===== src/rtl/filt_pkg.sv =====
// Shared definitions for the noise-filter datapath.
// PIX_W        : default pixel width.
// absdiff_lat  : register ranks from input sample to valid output of pix_absdiff_pipe,
//                used by upstream alignment logic and the testbench.
package filt_pkg;

    localparam int unsigned PIX_W = 8;

    function automatic int unsigned absdiff_lat(input int unsigned stages);
        return stages + 1;
    endfunction

endpackage


===== src/rtl/pix_absdiff_pipe_if.sv =====
// Handshake bundle for pix_absdiff_pipe.
// Input side : in_valid, in_ready, a, b, thresh.
// Output side: out_valid, out_ready, diff (DATA_W+1, two's complement a-b),
//              absdiff (|a-b|), edge_flag (absdiff > thresh).
// slave modport is the pipeline's view; master is the upstream/downstream view.
interface pix_absdiff_pipe_if
    import filt_pkg::*;
#(
    parameter int unsigned DATA_W = PIX_W
);
    logic              in_valid;
    logic              in_ready;
    logic [DATA_W-1:0] a;
    logic [DATA_W-1:0] b;
    logic [DATA_W-1:0] thresh;
    logic              out_valid;
    logic              out_ready;
    logic [DATA_W:0]   diff;
    logic [DATA_W-1:0] absdiff;
    logic              edge_flag;

    modport slave (
        input  in_valid, a, b, thresh, out_ready,
        output in_ready, out_valid, diff, absdiff, edge_flag
    );

    modport master (
        output in_valid, a, b, thresh, out_ready,
        input  in_ready, out_valid, diff, absdiff, edge_flag
    );

endinterface


===== src/rtl/sub_seg.sv =====
// One segment of the borrow chain: s = x + ~y + cin over SEG_W bits.
// x, y : operand slices; cin : carry in (1 = no borrow into this slice)
// s    : result slice;   cout: carry out (1 = no borrow out of this slice)
module sub_seg #(
    parameter int unsigned SEG_W = 4
) (
    input  logic [SEG_W-1:0] x,
    input  logic [SEG_W-1:0] y,
    input  logic             cin,
    output logic [SEG_W-1:0] s,
    output logic             cout
);
    // Controlled add/subtract cell; mode is permanently subtract.
    logic             sub_mode;
    logic [SEG_W-1:0] y_eff;
    logic [SEG_W:0]   sum;

    assign sub_mode = 1'b1;
    assign y_eff    = y ^ {SEG_W{sub_mode}};
    assign sum      = {1'b0, x} + {1'b0, y_eff} + {{SEG_W{1'b0}}, cin};
    assign s        = sum[SEG_W-1:0];
    assign cout     = sum[SEG_W];

endmodule


===== src/rtl/pix_absdiff_pipe.sv =====
// Pipelined pixel subtractor: diff = a - b, absdiff = |a - b|, edge_flag = absdiff > thresh.
// clk, rst_n : single clock, synchronous active-low reset.
// bus        : slave side of pix_absdiff_pipe_if (valid/ready in, valid/ready out).
// STAGES borrow-chain segments each register one slice plus carry; a final rank registers
// the outputs. Flow control is a global stall: everything holds while the output is
// valid and not accepted.
module pix_absdiff_pipe
    import filt_pkg::*;
#(
    parameter int unsigned DATA_W = PIX_W,
    parameter int unsigned STAGES = 2
) (
    input  logic              clk,
    input  logic              rst_n,
    pix_absdiff_pipe_if.slave bus
);
    localparam int unsigned SEG_W = DATA_W / STAGES;

    logic stall;
    logic advance;

    // Segment pipeline registers. Operands and thresh travel with the partial result so
    // each segment sees its operand slice in the same cycle as its carry-in.
    logic [STAGES-1:0] v_q, v_d;
    logic [STAGES-1:0] c_q, c_d;
    logic [DATA_W-1:0] a_q [STAGES];
    logic [DATA_W-1:0] a_d [STAGES];
    logic [DATA_W-1:0] b_q [STAGES];
    logic [DATA_W-1:0] b_d [STAGES];
    logic [DATA_W-1:0] t_q [STAGES];
    logic [DATA_W-1:0] t_d [STAGES];
    logic [DATA_W-1:0] s_q [STAGES];
    logic [DATA_W-1:0] s_d [STAGES];

    // Final rank.
    logic              out_valid_q, out_valid_d;
    logic [DATA_W:0]   diff_q, diff_d;
    logic [DATA_W-1:0] absdiff_q, absdiff_d;
    logic              edge_q, edge_d;

    // What each segment consumes this cycle.
    logic [DATA_W-1:0] src_a [STAGES];
    logic [DATA_W-1:0] src_b [STAGES];
    logic [DATA_W-1:0] src_t [STAGES];
    logic [DATA_W-1:0] src_s [STAGES];
    logic [STAGES-1:0] src_c;
    logic [STAGES-1:0] src_v;

    logic [STAGES-1:0][SEG_W-1:0] seg_x, seg_y, seg_s;
    logic [STAGES-1:0]            seg_ci, seg_co;

    logic [DATA_W-1:0] full_s;
    logic              neg;
    logic [DATA_W-1:0] mag;

    assign stall   = out_valid_q & ~bus.out_ready;
    assign advance = ~stall;

    always_comb begin
        src_a[0] = bus.a;
        src_b[0] = bus.b;
        src_t[0] = bus.thresh;
        src_s[0] = '0;
        src_c    = '0;
        src_v    = '0;
        src_c[0] = 1'b1;
        src_v[0] = bus.in_valid;
        for (int unsigned k = 1; k < STAGES; k++) begin
            src_a[k] = a_q[k-1];
            src_b[k] = b_q[k-1];
            src_t[k] = t_q[k-1];
            src_s[k] = s_q[k-1];
            src_c[k] = c_q[k-1];
            src_v[k] = v_q[k-1];
        end
    end

    always_comb begin
        seg_x  = '0;
        seg_y  = '0;
        seg_ci = '0;
        for (int unsigned k = 0; k < STAGES; k++) begin
            seg_x[k]  = src_a[k][k*SEG_W +: SEG_W];
            seg_y[k]  = src_b[k][k*SEG_W +: SEG_W];
            seg_ci[k] = src_c[k];
        end
    end

    for (genvar g = 0; g < STAGES; g++) begin : g_seg
        sub_seg #(
            .SEG_W (SEG_W)
        ) u_sub_seg (
            .x    (seg_x[g]),
            .y    (seg_y[g]),
            .cin  (seg_ci[g]),
            .s    (seg_s[g]),
            .cout (seg_co[g])
        );
    end

    // Completed difference leaving the last segment; carry out 1 means a >= b.
    assign full_s = s_q[STAGES-1];
    assign neg    = ~c_q[STAGES-1];
    assign mag    = neg ? (~full_s + DATA_W'(1)) : full_s;

    always_comb begin
        v_d         = v_q;
        c_d         = c_q;
        a_d         = a_q;
        b_d         = b_q;
        t_d         = t_q;
        s_d         = s_q;
        out_valid_d = out_valid_q;
        diff_d      = diff_q;
        absdiff_d   = absdiff_q;
        edge_d      = edge_q;
        if (advance) begin
            for (int unsigned k = 0; k < STAGES; k++) begin
                v_d[k]                     = src_v[k];
                c_d[k]                     = seg_co[k];
                a_d[k]                     = src_a[k];
                b_d[k]                     = src_b[k];
                t_d[k]                     = src_t[k];
                s_d[k]                     = src_s[k];
                s_d[k][k*SEG_W +: SEG_W]   = seg_s[k];
            end
            out_valid_d = v_q[STAGES-1];
            diff_d      = {neg, full_s};
            absdiff_d   = mag;
            edge_d      = mag > t_q[STAGES-1];
        end
    end

    // Valid bits and visible outputs are reset; the datapath registers are not.
    always_ff @(posedge clk) begin
        if (!rst_n) begin
            v_q         <= '0;
            out_valid_q <= 1'b0;
            diff_q      <= '0;
            absdiff_q   <= '0;
            edge_q      <= 1'b0;
        end else begin
            v_q         <= v_d;
            out_valid_q <= out_valid_d;
            diff_q      <= diff_d;
            absdiff_q   <= absdiff_d;
            edge_q      <= edge_d;
        end
    end

    always_ff @(posedge clk) begin
        c_q <= c_d;
        a_q <= a_d;
        b_q <= b_d;
        t_q <= t_d;
        s_q <= s_d;
    end

    assign bus.in_ready  = ~stall;
    assign bus.out_valid = out_valid_q;
    assign bus.diff      = diff_q;
    assign bus.absdiff   = absdiff_q;
    assign bus.edge_flag = edge_q;

endmodule

===== src/flat_wrapper.sv =====
// flat-port wrapper written by rule: the top's interface ports become plain ports
module pix_absdiff_pipe_flat import filt_pkg::*;
#(
    parameter int unsigned DATA_W = PIX_W,
    parameter int unsigned STAGES = 2
)
  (clk, rst_n, bus_in_valid, bus_a, bus_b, bus_thresh, bus_out_ready, bus_in_ready, bus_out_valid, bus_diff, bus_absdiff, bus_edge_flag);
  pix_absdiff_pipe_if #(.DATA_W(DATA_W)) bus_i ();
  input  logic clk;
  input  logic rst_n;
  input wire logic [$bits(bus_i.in_valid)-1:0] bus_in_valid;
  input wire logic [$bits(bus_i.a)-1:0] bus_a;
  input wire logic [$bits(bus_i.b)-1:0] bus_b;
  input wire logic [$bits(bus_i.thresh)-1:0] bus_thresh;
  input wire logic [$bits(bus_i.out_ready)-1:0] bus_out_ready;
  output wire logic [$bits(bus_i.in_ready)-1:0] bus_in_ready;
  output wire logic [$bits(bus_i.out_valid)-1:0] bus_out_valid;
  output wire logic [$bits(bus_i.diff)-1:0] bus_diff;
  output wire logic [$bits(bus_i.absdiff)-1:0] bus_absdiff;
  output wire logic [$bits(bus_i.edge_flag)-1:0] bus_edge_flag;
  assign bus_i.in_valid = bus_in_valid;
  assign bus_i.a = bus_a;
  assign bus_i.b = bus_b;
  assign bus_i.thresh = bus_thresh;
  assign bus_i.out_ready = bus_out_ready;
  assign bus_in_ready = bus_i.in_ready;
  assign bus_out_valid = bus_i.out_valid;
  assign bus_diff = bus_i.diff;
  assign bus_absdiff = bus_i.absdiff;
  assign bus_edge_flag = bus_i.edge_flag;
  pix_absdiff_pipe #(.DATA_W(DATA_W), .STAGES(STAGES)) u_core (.clk(clk), .rst_n(rst_n), .bus(bus_i));
endmodule

===== config.mk =====
export PLATFORM = asap7
export DESIGN_NAME = pix_absdiff_pipe_flat
export DESIGN_NICKNAME = d
export VERILOG_FILES = /design/src/rtl/filt_pkg.sv /design/src/rtl/pix_absdiff_pipe_if.sv /design/src/rtl/sub_seg.sv /design/src/rtl/pix_absdiff_pipe.sv /design/src/flat_wrapper.sv
export SDC_FILE = /design/constraint.sdc
export NUM_CORES = 1
export LEC_CHECK = 0
export ABC_AREA = 1
export ABC_CLOCK_PERIOD_IN_PS = 690
export BUFFER_PORTS_ARGS = -buffer_cell BUFx4_ASAP7_75t_R
export CORE_ASPECT_RATIO = 0.7
export CORE_MARGIN = 1.2
export CORE_UTILIZATION = 30
export CORNER = WC
export CTS_CLUSTER_DIAMETER = 15
export DETAILED_ROUTE_END_ITERATION = 8
export PLACE_DENSITY = 0.56
export SYNTH_ARGS = -nofsm -noshare
export SYNTH_HDL_FRONTEND = slang
export SYNTH_SLANG_ARGS = --single-unit

===== constraint.sdc =====
# times in ps, capacitances in fF
create_clock -name clk -period 690 [get_ports clk]
set_input_delay 34.5 -clock clk [delete_from_list [all_inputs] [get_ports clk]]
set_output_delay 34.5 -clock clk [all_outputs]
set_load 1 [all_outputs]

==> flow_summary.yaml, run 1 <==
outcome:
  status: "complete, no violations"
power:
  power_density_mw_per_mm2: 4977
  fin_total_pwr_mw: 0.2511
  p_leak_nw: 570.6
  vdd_ir_drop_max_mv: 1.125
yosys:
  yosys.area_share.simple_pct: 20.24
  synth_comb_area_leader: "compound AO/OA/AOI/OAI gates"
  synth_adder_area_share_pct: 3.720
  netlist-cell-type-count: 24
  synth.avg_cell_area_um2: 0.1259
  syn-num-nets: 368
  synth_seq_cells: 58
  netlist_instances: 333
  async_reset_ff_share_pct: 0
  yosys_most_used_dff: "DFFHQNx1"
  synth-seq-area-share_pct: 40.33
  synthXorXnorAreaFrac_pct: 1.912
  syn-cell-area_um2: 41.93
  synth-compound-area-share_pct: 24.72
  yosysWarnings: 1
  synth_top_area_share_pct: 40.33
  synth_area_leaders: "DFFHQNx1 (40%), NOR2x1 (11%), AO21x1 (9.8%)"
  yosys.area.top_type: "DFFHQNx1"
timing:
  finalSetupViolCount: 0
  tightest_slew_ps: 227.0
  hold_violations: 0
  min_period_ps: 475.2
  layout_worst_path_cycle_share_pct: 68.87
  fmax_ghz: 2.105
  fin_ws_ps: 214.8
  setup_tns_ps: 0
  rsz0062_at_grt: "false"
  skew_ps: 6.709
  relSlewSlack_pct: 29.05
  maxSlewViolCount: 0
worst_setup_path:
  cp_slowest_cell: "DFFHQNx1"
  cpMostUsedCell: "NAND2x1"
  cp_max_fo: 7
  worst_ep_required_time_ps: 755
  crit_path_end_kind: "flip-flop"
  worst-r2r-setup-slack_ps: 215
  path_cells: "INVx2 > AO21x1 > INVx1 > OAI21x1 > NAND2x1 > NOR2x1 > OAI21x1 > AOI21x1 > NAND2x1 > NAND2x1 > AOI21x1"
  critical_path.max_stage_delay_ps: 129
  startpoint_type: "flip-flop"
  arrival_ps: 540
  critPathKind: "reg -> reg"
job:
  max_cap_viol_count: 0
place:
  dp.cells: 436
  pre_cts_slack_ps: 214.9
  gp_congestion: 0.5402
  dpl_cell_area_um2: 47.59
  dp_hpwl_um: 566.3
  io_buffer_count: 47
finish:
  final_nets: 427
  antenna_cells: 0
  final_area_um2: 50.46
  syn2layout_area_growth_pct: 20.34
  nFillCells: 683
  drive_gt1_share_pct: 32.91
  instances_no_fill: 467
floorplanning:
  rows: 36
  dieArea_um2: 203.2
  die_height_um: 12.29
  core_area_um2: 136.5
  io_pins: 48
  initial_core_util_pct: 30.73
  die-width_um: 16.53
detailed_routing:
  vias: 2711
  wl_um: 750
  drc: 0
  drt-initial-drc-count: 51
  viasPerCell: 5.805
  dr.pass1.iters: 3
  post_drt_wl_per_cell_um: 1.606
  postRouteAntennaNets: 0
global_routing:
  grtUsageTotal_pct: 4.765
  grt_pass1_wl_um: 1248
  overflow: 0
  grt_max_degree: 56
  grt_pass1_vias: 2628
hold_path:
  hold_path_class: "in -> reg"
clock_tree:
  clock_latency_ps: 90
  cts-buffers-inserted: 9
  htree_num_levels: 3
  cts_tree: "built"
  clkTransAtPathRegs_ps: 32
  cts_buffer_depth: 2
  clock_sinks: 58
  clock-root-buffer: "BUFx4"
[flip-flops by register name, indices dropped and copies added, names as in the netlist]
signal                cells
u_core.src_t              8
u_core.bus.edge_flag      1
u_core.full_s             8
u_core.t_q                8
u_core.bus.absdiff        8
u_core.v_q                2
u_core.b_q                4
u_core.bus.diff           8
u_core.a_q                4
u_core.bus.out_valid      1
u_core.c_q                2
u_core.s_q                4
[cell type report]
class | instances | area, µm² | area share [%]
multi-input combinational | 204 | 21.21 | 42.04
tap | 72 | 2.100 | 4.161
clock buffer | 13 | 1.560 | 3.092
clock inverter | 1 | 0.07290 | 0.1445
inverter | 53 | 2.406 | 4.767
timing repair buffer | 66 | 6.197 | 12.28
sequential | 58 | 16.91 | 33.52
[placed cells by master, fill, tap and decap left out, types with 3 or more instances in the layout]
cell type,count
DFFHQNx1,58
BUFx4,56
NOR2x1,51
INVx1,50
AO21x1,47
OA21x2,25
BUFx2,18
NAND2x1,15
AOI21x1,14
OAI21x1,12
AND2x2,10
NAND3x1,7
FAx1,7
XOR2x2,5
NAND2x2,3
[path summary, 6_finish.rpt]
path	start	endpoint	depth (start not counted)
min reg2reg	u_core.v_q[1]	u_core.bus.out_valid	1
max	u_core.c_q[1]	u_core.bus.edge_flag	11
min	bus_b[3]	u_core.s_q[11]	3
max reg2reg	u_core.c_q[1]	u_core.bus.edge_flag	11
[where the power goes]
group | total, mW | internal (mW) | switching (mW) | leakage [nW]
combinational | 0.0871 | 0.0424 | 0.0444 | 366
sequential | 0.104 | 0.0946 | 0.00955 | 176
clock | 0.0597 | 0.0323 | 0.0274 | 28.2
total | 0.251 | 0.169 | 0.0813 | 571
[logic make-up after synthesis]
group	Yosys count
AOI/OAI and AO/OA	103
and+or+nand+nor	88
buffers and inverters	71
DFF	58
adders and majority gates	8
xor gates and xnor gates	5
[stage by stage]
| step | util (%) | hold WS (ps) |
|---|---|---|
| after floorplan | - | 47.22 |
| after global placement | 34.87 | 77.44 |
| after detailed placement | 34.87 | 78.49 |
| after CTS | 36.92 | 0.9037 |
| after global routing | 36.98 | 0.6029 |
| final | 36.98 | 1.830 |
[layer usage]
metal	track usage (%)	wire length [µm]	vias to the layer above
M7	0	0	-
M6	0	0	0
M5	1.839	32	0
M4	2.385	52	36
M3	7.848	305	104
M2	11.48	360	1421
M1	-	-	1150
[cell usage after synthesis (all sizes together) (2+ instances only)]
cell	n
NOR2	51
DFFHQN	58
AND2	10
FA	7
NAND2	18
NAND3	7
OAI21	12
AOI21	14
OA211	2
AOI22	2
AO21	47
OA21	25
BUF	18
XOR2	5
INV	53
[worst max-delay path, delay by kind of cell, from the launching register on]
family / cells / cell delay, ps
buffers and inverters: 2 / 76
flip-flops: 1 / 129
AO/OA/AOI/OAI: 5 / 141
AND/OR/NAND/NOR: 4 / 105
[repair_timing]
| action | 4_1_cts | 5_1_grt |
|---|---|---|
| hold buffers | 16 | 1 |
| resized for setup | 0 | 0 |
| setup buffers | 0 | 0 |
| endpoints found under the setup margin | 0 | 0 |
| endpoints found under the hold margin | 16 | 1 |
(Power assumes the default switching activity.)
==> run 2, diff against run 1 <==
--- a/config.mk
+++ b/config.mk
@@ -6,7 +6,7 @@
 export NUM_CORES = 1
 export LEC_CHECK = 0
 export ABC_AREA = 1
-export ABC_CLOCK_PERIOD_IN_PS = 690
+export ABC_CLOCK_PERIOD_IN_PS = 410
 export BUFFER_PORTS_ARGS = -buffer_cell BUFx4_ASAP7_75t_R
 export CORE_ASPECT_RATIO = 0.7
 export CORE_MARGIN = 1.2
@@ -14,7 +14,7 @@
 export CORNER = WC
 export CTS_CLUSTER_DIAMETER = 15
 export DETAILED_ROUTE_END_ITERATION = 8
-export PLACE_DENSITY = 0.56
+export PLACE_DENSITY = 0.58
 export SYNTH_ARGS = -nofsm -noshare
 export SYNTH_HDL_FRONTEND = slang
 export SYNTH_SLANG_ARGS = --single-unit
==> constraint.sdc (replaced) <==
# times in ps, capacitances in fF
create_clock -name clk -period 410 [get_ports clk]
set_input_delay 20.5 -clock clk [delete_from_list [all_inputs] [get_ports clk]]
set_output_delay 20.5 -clock clk [all_outputs]
set_load 1 [all_outputs]
==> run 2 against run 1 <==
Global-route usage is 0.14 points higher. Routed wire length is 3.3% higher. The flow now finishes with violations (setup timing). Highest routed layer unchanged. Worst setup slack worse by 240 ps. Largest cell class unchanged. Via count is 9.5% higher.
==> flow_summary.yaml, run 2 (synthesized netlist as in run 1, its figures left out) <==
detailed_routing:
  dr.pass1.iters: 2
  wl_um: 775
  drt-initial-drc-count: 52
  wl_m4_um: 60
  top_layer: "M5"
  viasPerCell: 5.666
  post_drt_wl_per_cell_um: 1.479
  drc: 0
  route.m3.wl_um: 322
  vias: 2969
  postRouteAntennaNets: 0
  routedLengthm2_um: 367
clock_tree:
  cts_tree: "built"
  clock-root-buffer: "BUFx4"
  clock_latency_ps: 89
  cts_buffer_depth: 2
  clock_sinks: 58
  clkTransAtPathRegs_ps: 32
  htree_num_levels: 3
  cts-buffers-inserted: 9
floorplanning:
  die-width_um: 16.53
  io_pins: 48
  die_height_um: 12.29
  rows: 36
  initial_core_util_pct: 30.73
  dieArea_um2: 203.2
  core_area_um2: 136.5
job:
  max_cap_viol_count: 0
power:
  power_density_mw_per_mm2: 8461
  vdd_ir_drop_max_mv: 2.044
  pwr-share-comb_pct: 36.9
  p_leak_nw: 644.8
  clkPwrFrac_pct: 26.2
  p_switching_mw: 0.1452
  switching_share_pct: 31.10
  internal_power_mw: 0.3211
  pwr-share-seq_pct: 36.9
timing:
  fin_ws_ps: -26.25
  maxSlewViolCount: 0
  setup_tns_ps: -29.82
  skew_ps: 5.212
  finalSetupViolCount: 2
  rsz0062_at_grt: "true"
  relSlewSlack_pct: 47.47
  fmax_ghz: 2.292
  min_period_ps: 436.3
  tightest_slew_ps: 168.1
  layout_worst_path_cycle_share_pct: 106.4
  hold_violations: 0
finish:
  antenna_cells: 0
  instances_no_fill: 524
  final_common_cell: "BUFx2"
  final_area_um2: 55.19
  nFillCells: 707
  syn2layout_area_growth_pct: 31.61
  final_cell_mix: "BUFx2 (65), DFFHQNx1 (58), BUFx4 (56), NOR2x1 (51), INVx1 (48)"
  drive_gt1_share_pct: 41.81
  fin_util_pct: 40.44
  final_nets: 482
outcome:
  violations: "setup timing"
  status: "finished with violations"
global_routing:
  grt_pass1_vias: 2883
  overflow: 0
  grt_pass1_wl_um: 1293
  grtUsageTotal_pct: 4.908
  grt_max_degree: 56
place:
  dp.cells: 469
  io_buffer_count: 47
  dpl_cell_area_um2: 50.18
  pre_cts_slack_ps: -26.56
  gp_congestion: 0.5235
  dp_hpwl_um: 581.9
worst_setup_path:
  worst_ep_required_time_ps: 475
  startpoint_type: "flip-flop"
  crit_path_end_kind: "flip-flop"
  rr_worst_depth: 11
  arrival_ps: 501
  cp_max_fo: 6
  critPathKind: "reg -> reg"
hold_path:
  hold_path_class: "in -> reg"
  min_path_cells: 4
==> run 2: metrics by stage <==
stage / hold WS [ps] / power [mW]
after CTS: 7.961 / 0.4695
after floorplan: 33.22 / 0.2948
after global placement: 70.72 / 0.3431
after detailed placement: 71.03 / 0.3442
after global routing: 7.444 / 0.4859
final: 10.30 / 0.4669
==> run 2: final timing paths <==
kind | slack, ps | start | to
worst max-delay path | -26 | u_core.full_s[2] | u_core.bus.edge_flag
worst min-delay path | 10 | bus_b[3] | u_core.s_q[11]
worst max register to register | -26 | u_core.full_s[2] | u_core.bus.edge_flag
worst min register to register | 77 | u_core.v_q[0] | u_core.v_q[1]
==> run 2: repair_timing <==
action / CTS / global route
hold buffers: 36 / 0
resized for setup: 2 / 1
setup endpoints to repair: 2 / 3
pin swaps: 3 / 2
setup buffers: 0 / 3
hold endpoints to repair: 21 / 0
==> run 2: area by class of cell <==
| type | instances | area [µm²] | area share (%) |
|---|---|---|---|
| inverter | 53 | 2.435 | 4.412 |
| tap | 72 | 2.100 | 3.804 |
| sequential | 58 | 16.91 | 30.65 |
| clock inverter | 2 | 0.1458 | 0.2642 |
| multi-input combinational | 204 | 21.21 | 38.44 |
| clock buffer | 14 | 1.954 | 3.540 |
| timing repair buffer | 121 | 10.42 | 18.89 |
==> run 2: metal layers <==
metal	global-route usage, %	up-vias
M3	8.196	101
M4	2.518	31
M2	12.00	1575
M6	0	0
M1	-	1262
M7	0	-
M5	1.471	0
==> run 2: worst max-delay path: stages (launching register included) <==
cell	delay, ps
DFFHQNx1	110
INVx4	20
OAI21x1	53
NAND2x2	35
OAI21x1	34
AOI21x1	25
BUFx3	34
OAI22x1	19
NOR2x1	21
AOI21x1	21
NAND2x1	21
AOI21x1	17
==> run 2: power by group through the flow <==
| stage | sequential [mW] | combinational (mW) | clock, mW |
|---|---|---|---|
| floorplan | 0.177 | 0.118 | 0 |
| global placement | 0.177 | 0.166 | 0 |
| detailed placement | 0.177 | 0.167 | 0 |
| CTS | 0.172 | 0.173 | 0.124 |
| global route | 0.173 | 0.184 | 0.129 |
| finish | 0.172 | 0.172 | 0.122 |
==> run 3, diff against run 2 <==
--- a/config.mk
+++ b/config.mk
@@ -15,6 +15,8 @@
 export CTS_CLUSTER_DIAMETER = 15
 export DETAILED_ROUTE_END_ITERATION = 8
 export PLACE_DENSITY = 0.58
+export RECOVER_POWER = 100
+export REMOVE_ABC_BUFFERS = 1
 export SYNTH_ARGS = -nofsm -noshare
 export SYNTH_HDL_FRONTEND = slang
 export SYNTH_SLANG_ARGS = --single-unit
==> run 3 against run 2 <==
The flow still finishes with violations (setup timing). Non-clock buffer count up 1. Worst setup slack better by 3.0 ps. Final area about the same. Via count down 2.5%. Clock-buffer cell count up 1. Critical path type unchanged. Largest power group unchanged. Highest routed layer unchanged.
==> flow_summary.yaml, run 3 (synthesized netlist as in run 1, its figures left out) <==
outcome:
  status: "finished with violations"
  violations: "setup timing"
clock_tree:
  clock-root-buffer: "BUFx4"
  cts-buffers-inserted: 9
  clock_latency_ps: 88
  htree_num_levels: 3
  cts_tree: "built"
  cts_buffer_depth: 2
  clkTransAtPathRegs_ps: 29
  clock_sinks: 58
finish:
  final_cell_mix: "BUFx2 (69), DFFHQNx1 (58), BUFx4 (56), NOR2x1 (51), INVx1 (50)"
  drive_gt1_share_pct: 41.37
  final_nets: 483
  antenna_cells: 0
  instances_no_fill: 524
  final_area_um2: 55.23
  final_common_cell: "BUFx2"
  syn2layout_area_growth_pct: 31.71
place:
  gp_congestion: 0.5240
  dpl_cell_area_um2: 50.14
  pre_cts_slack_ps: -25.24
  dp_hpwl_um: 545.8
  dp.cells: 466
  io_buffer_count: 47
detailed_routing:
  postRouteAntennaNets: 0
  wl_um: 727
  drt-initial-drc-count: 47
  vias: 2896
  viasPerCell: 5.527
  dr.pass1.iters: 2
  post_drt_wl_per_cell_um: 1.387
  drc: 0
timing:
  tightest_slew_ps: 170.3
  layout_worst_path_cycle_share_pct: 105.7
  fmax_ghz: 2.308
  setup_tns_ps: -23.34
  relSlewSlack_pct: 46.78
  skew_ps: 5.303
  fin_ws_ps: -23.26
  min_period_ps: 433.3
  timing.hold.ws_ps: 12.31
  maxSlewViolCount: 0
  hold_violations: 0
  rsz0062_at_grt: "true"
  finalSetupViolCount: 2
hold_path:
  hold_path_class: "in -> reg"
global_routing:
  grt_pass1_wl_um: 1246
  grt_pass1_vias: 2859
  overflow: 0
  grtUsageTotal_pct: 4.691
  grt_max_degree: 56
power:
  p_leak_nw: 641.5
  power_density_mw_per_mm2: 8370
  vdd_ir_drop_max_mv: 2.417
floorplanning:
  die_height_um: 12.29
  dieArea_um2: 203.2
  rows: 36
  core_area_um2: 136.5
  die-width_um: 16.53
  io_pins: 48
  initial_core_util_pct: 30.73
worst_setup_path:
  critPathLaunch: "u_core.full_s[1]"
  r2r-start: "u_core.full_s[1]"
  reg2reg_to: "u_core.bus.edge_flag"
  rr_worst_depth: 11
  worst_ep_required_time_ps: 475
  startpoint_type: "flip-flop"
  crit_path_end_kind: "flip-flop"
  worst-r2r-setup-slack_ps: -23
  crit_path_end: "u_core.bus.edge_flag"
  cp_max_fo: 4
  critPathKind: "reg -> reg"
  arrival_ps: 498
job:
  max_cap_viol_count: 0
[run 3: cell types whose count changed in the layout (fill, tap and decap cells not counted)]
cell	delta
BUFx6f	+1
NAND3x1	-1
INVx2	-2
BUFx3	-2
NAND2x1	+1
NAND3x2	+1
INVx1	+2
BUFx4f	-1
INVx3	-2
BUFx2	+4
NAND2x2	-1
[run 3: metrics by stage]
| step | util, % | total power, mW |
|---|---|---|
| final | 40.47 | 0.4622 |
| after global routing | 40.47 | 0.4809 |
| after CTS | 40.10 | 0.4621 |
| after detailed placement | 36.74 | 0.3414 |
| after global placement | 36.74 | 0.3403 |
| after floorplan | - | 0.2925 |
[run 3: final cells by class]
| class | instances | area (µm²) |
|---|---|---|
| Clock buffer | 15 | 1.983 |
| Fill cell | 711 | 81.24 |
| Inverter | 53 | 2.406 |
| Multi-Input combinational cell | 204 | 21.29 |
| Sequential cell | 58 | 16.91 |
| Tap cell | 72 | 2.100 |
| Timing Repair Buffer | 122 | 10.54 |
[run 3: worst max-delay path, cell delays in order (launching register included)]
cell and delay [ps]:
DFFHQNx1 96, BUFx3 42, NAND3x1 25, OAI21x1 27, XOR2x2 58, NOR2x1 30, NOR2x1 26, NAND2x1 25
NOR2x1 22, AOI21x1 20, NAND2x1 20, AOI21x1 18
[run 3: report_power, final]
| group | total, mW | switching [mW] | internal (mW) |
|---|---|---|---|
| Clock | 0.116 | 0.0450 | 0.0713 |
| Combinational | 0.173 | 0.0822 | 0.0904 |
| Sequential | 0.173 | 0.0135 | 0.159 |
[run 3: worst min path at each step]
stage | start | endpoint | cells past startpoint
after floorplan | bus_b[4] | u_core.b_q[12] | 1
after global placement | bus_a[6] | u_core.a_q[14] | 2
after detailed placement | bus_a[5] | u_core.a_q[13] | 2
after CTS | bus_thresh[1] | u_core.src_t[1] | 3
after global routing | bus_b[2] | u_core.s_q[10] | 4
final | bus_b[3] | u_core.s_q[11] | 4
[run 3: routing by layer]
metal / wire, µm / track usage, %
M6: 0 / 0
M4: 50 / 2.310
M3: 290 / 7.757
M5: 28 / 1.819
M2: 357 / 11.29
M7: 0 / 0
[run 3: what timing repair did]
item,4_1_cts,5_1_grt
hold buffers,32,4
pin swaps,11,11
hold endpoints to repair,21,4
endpoints found under the setup margin,2,3
gates resized for setup,1,3
setup buffers,3,4
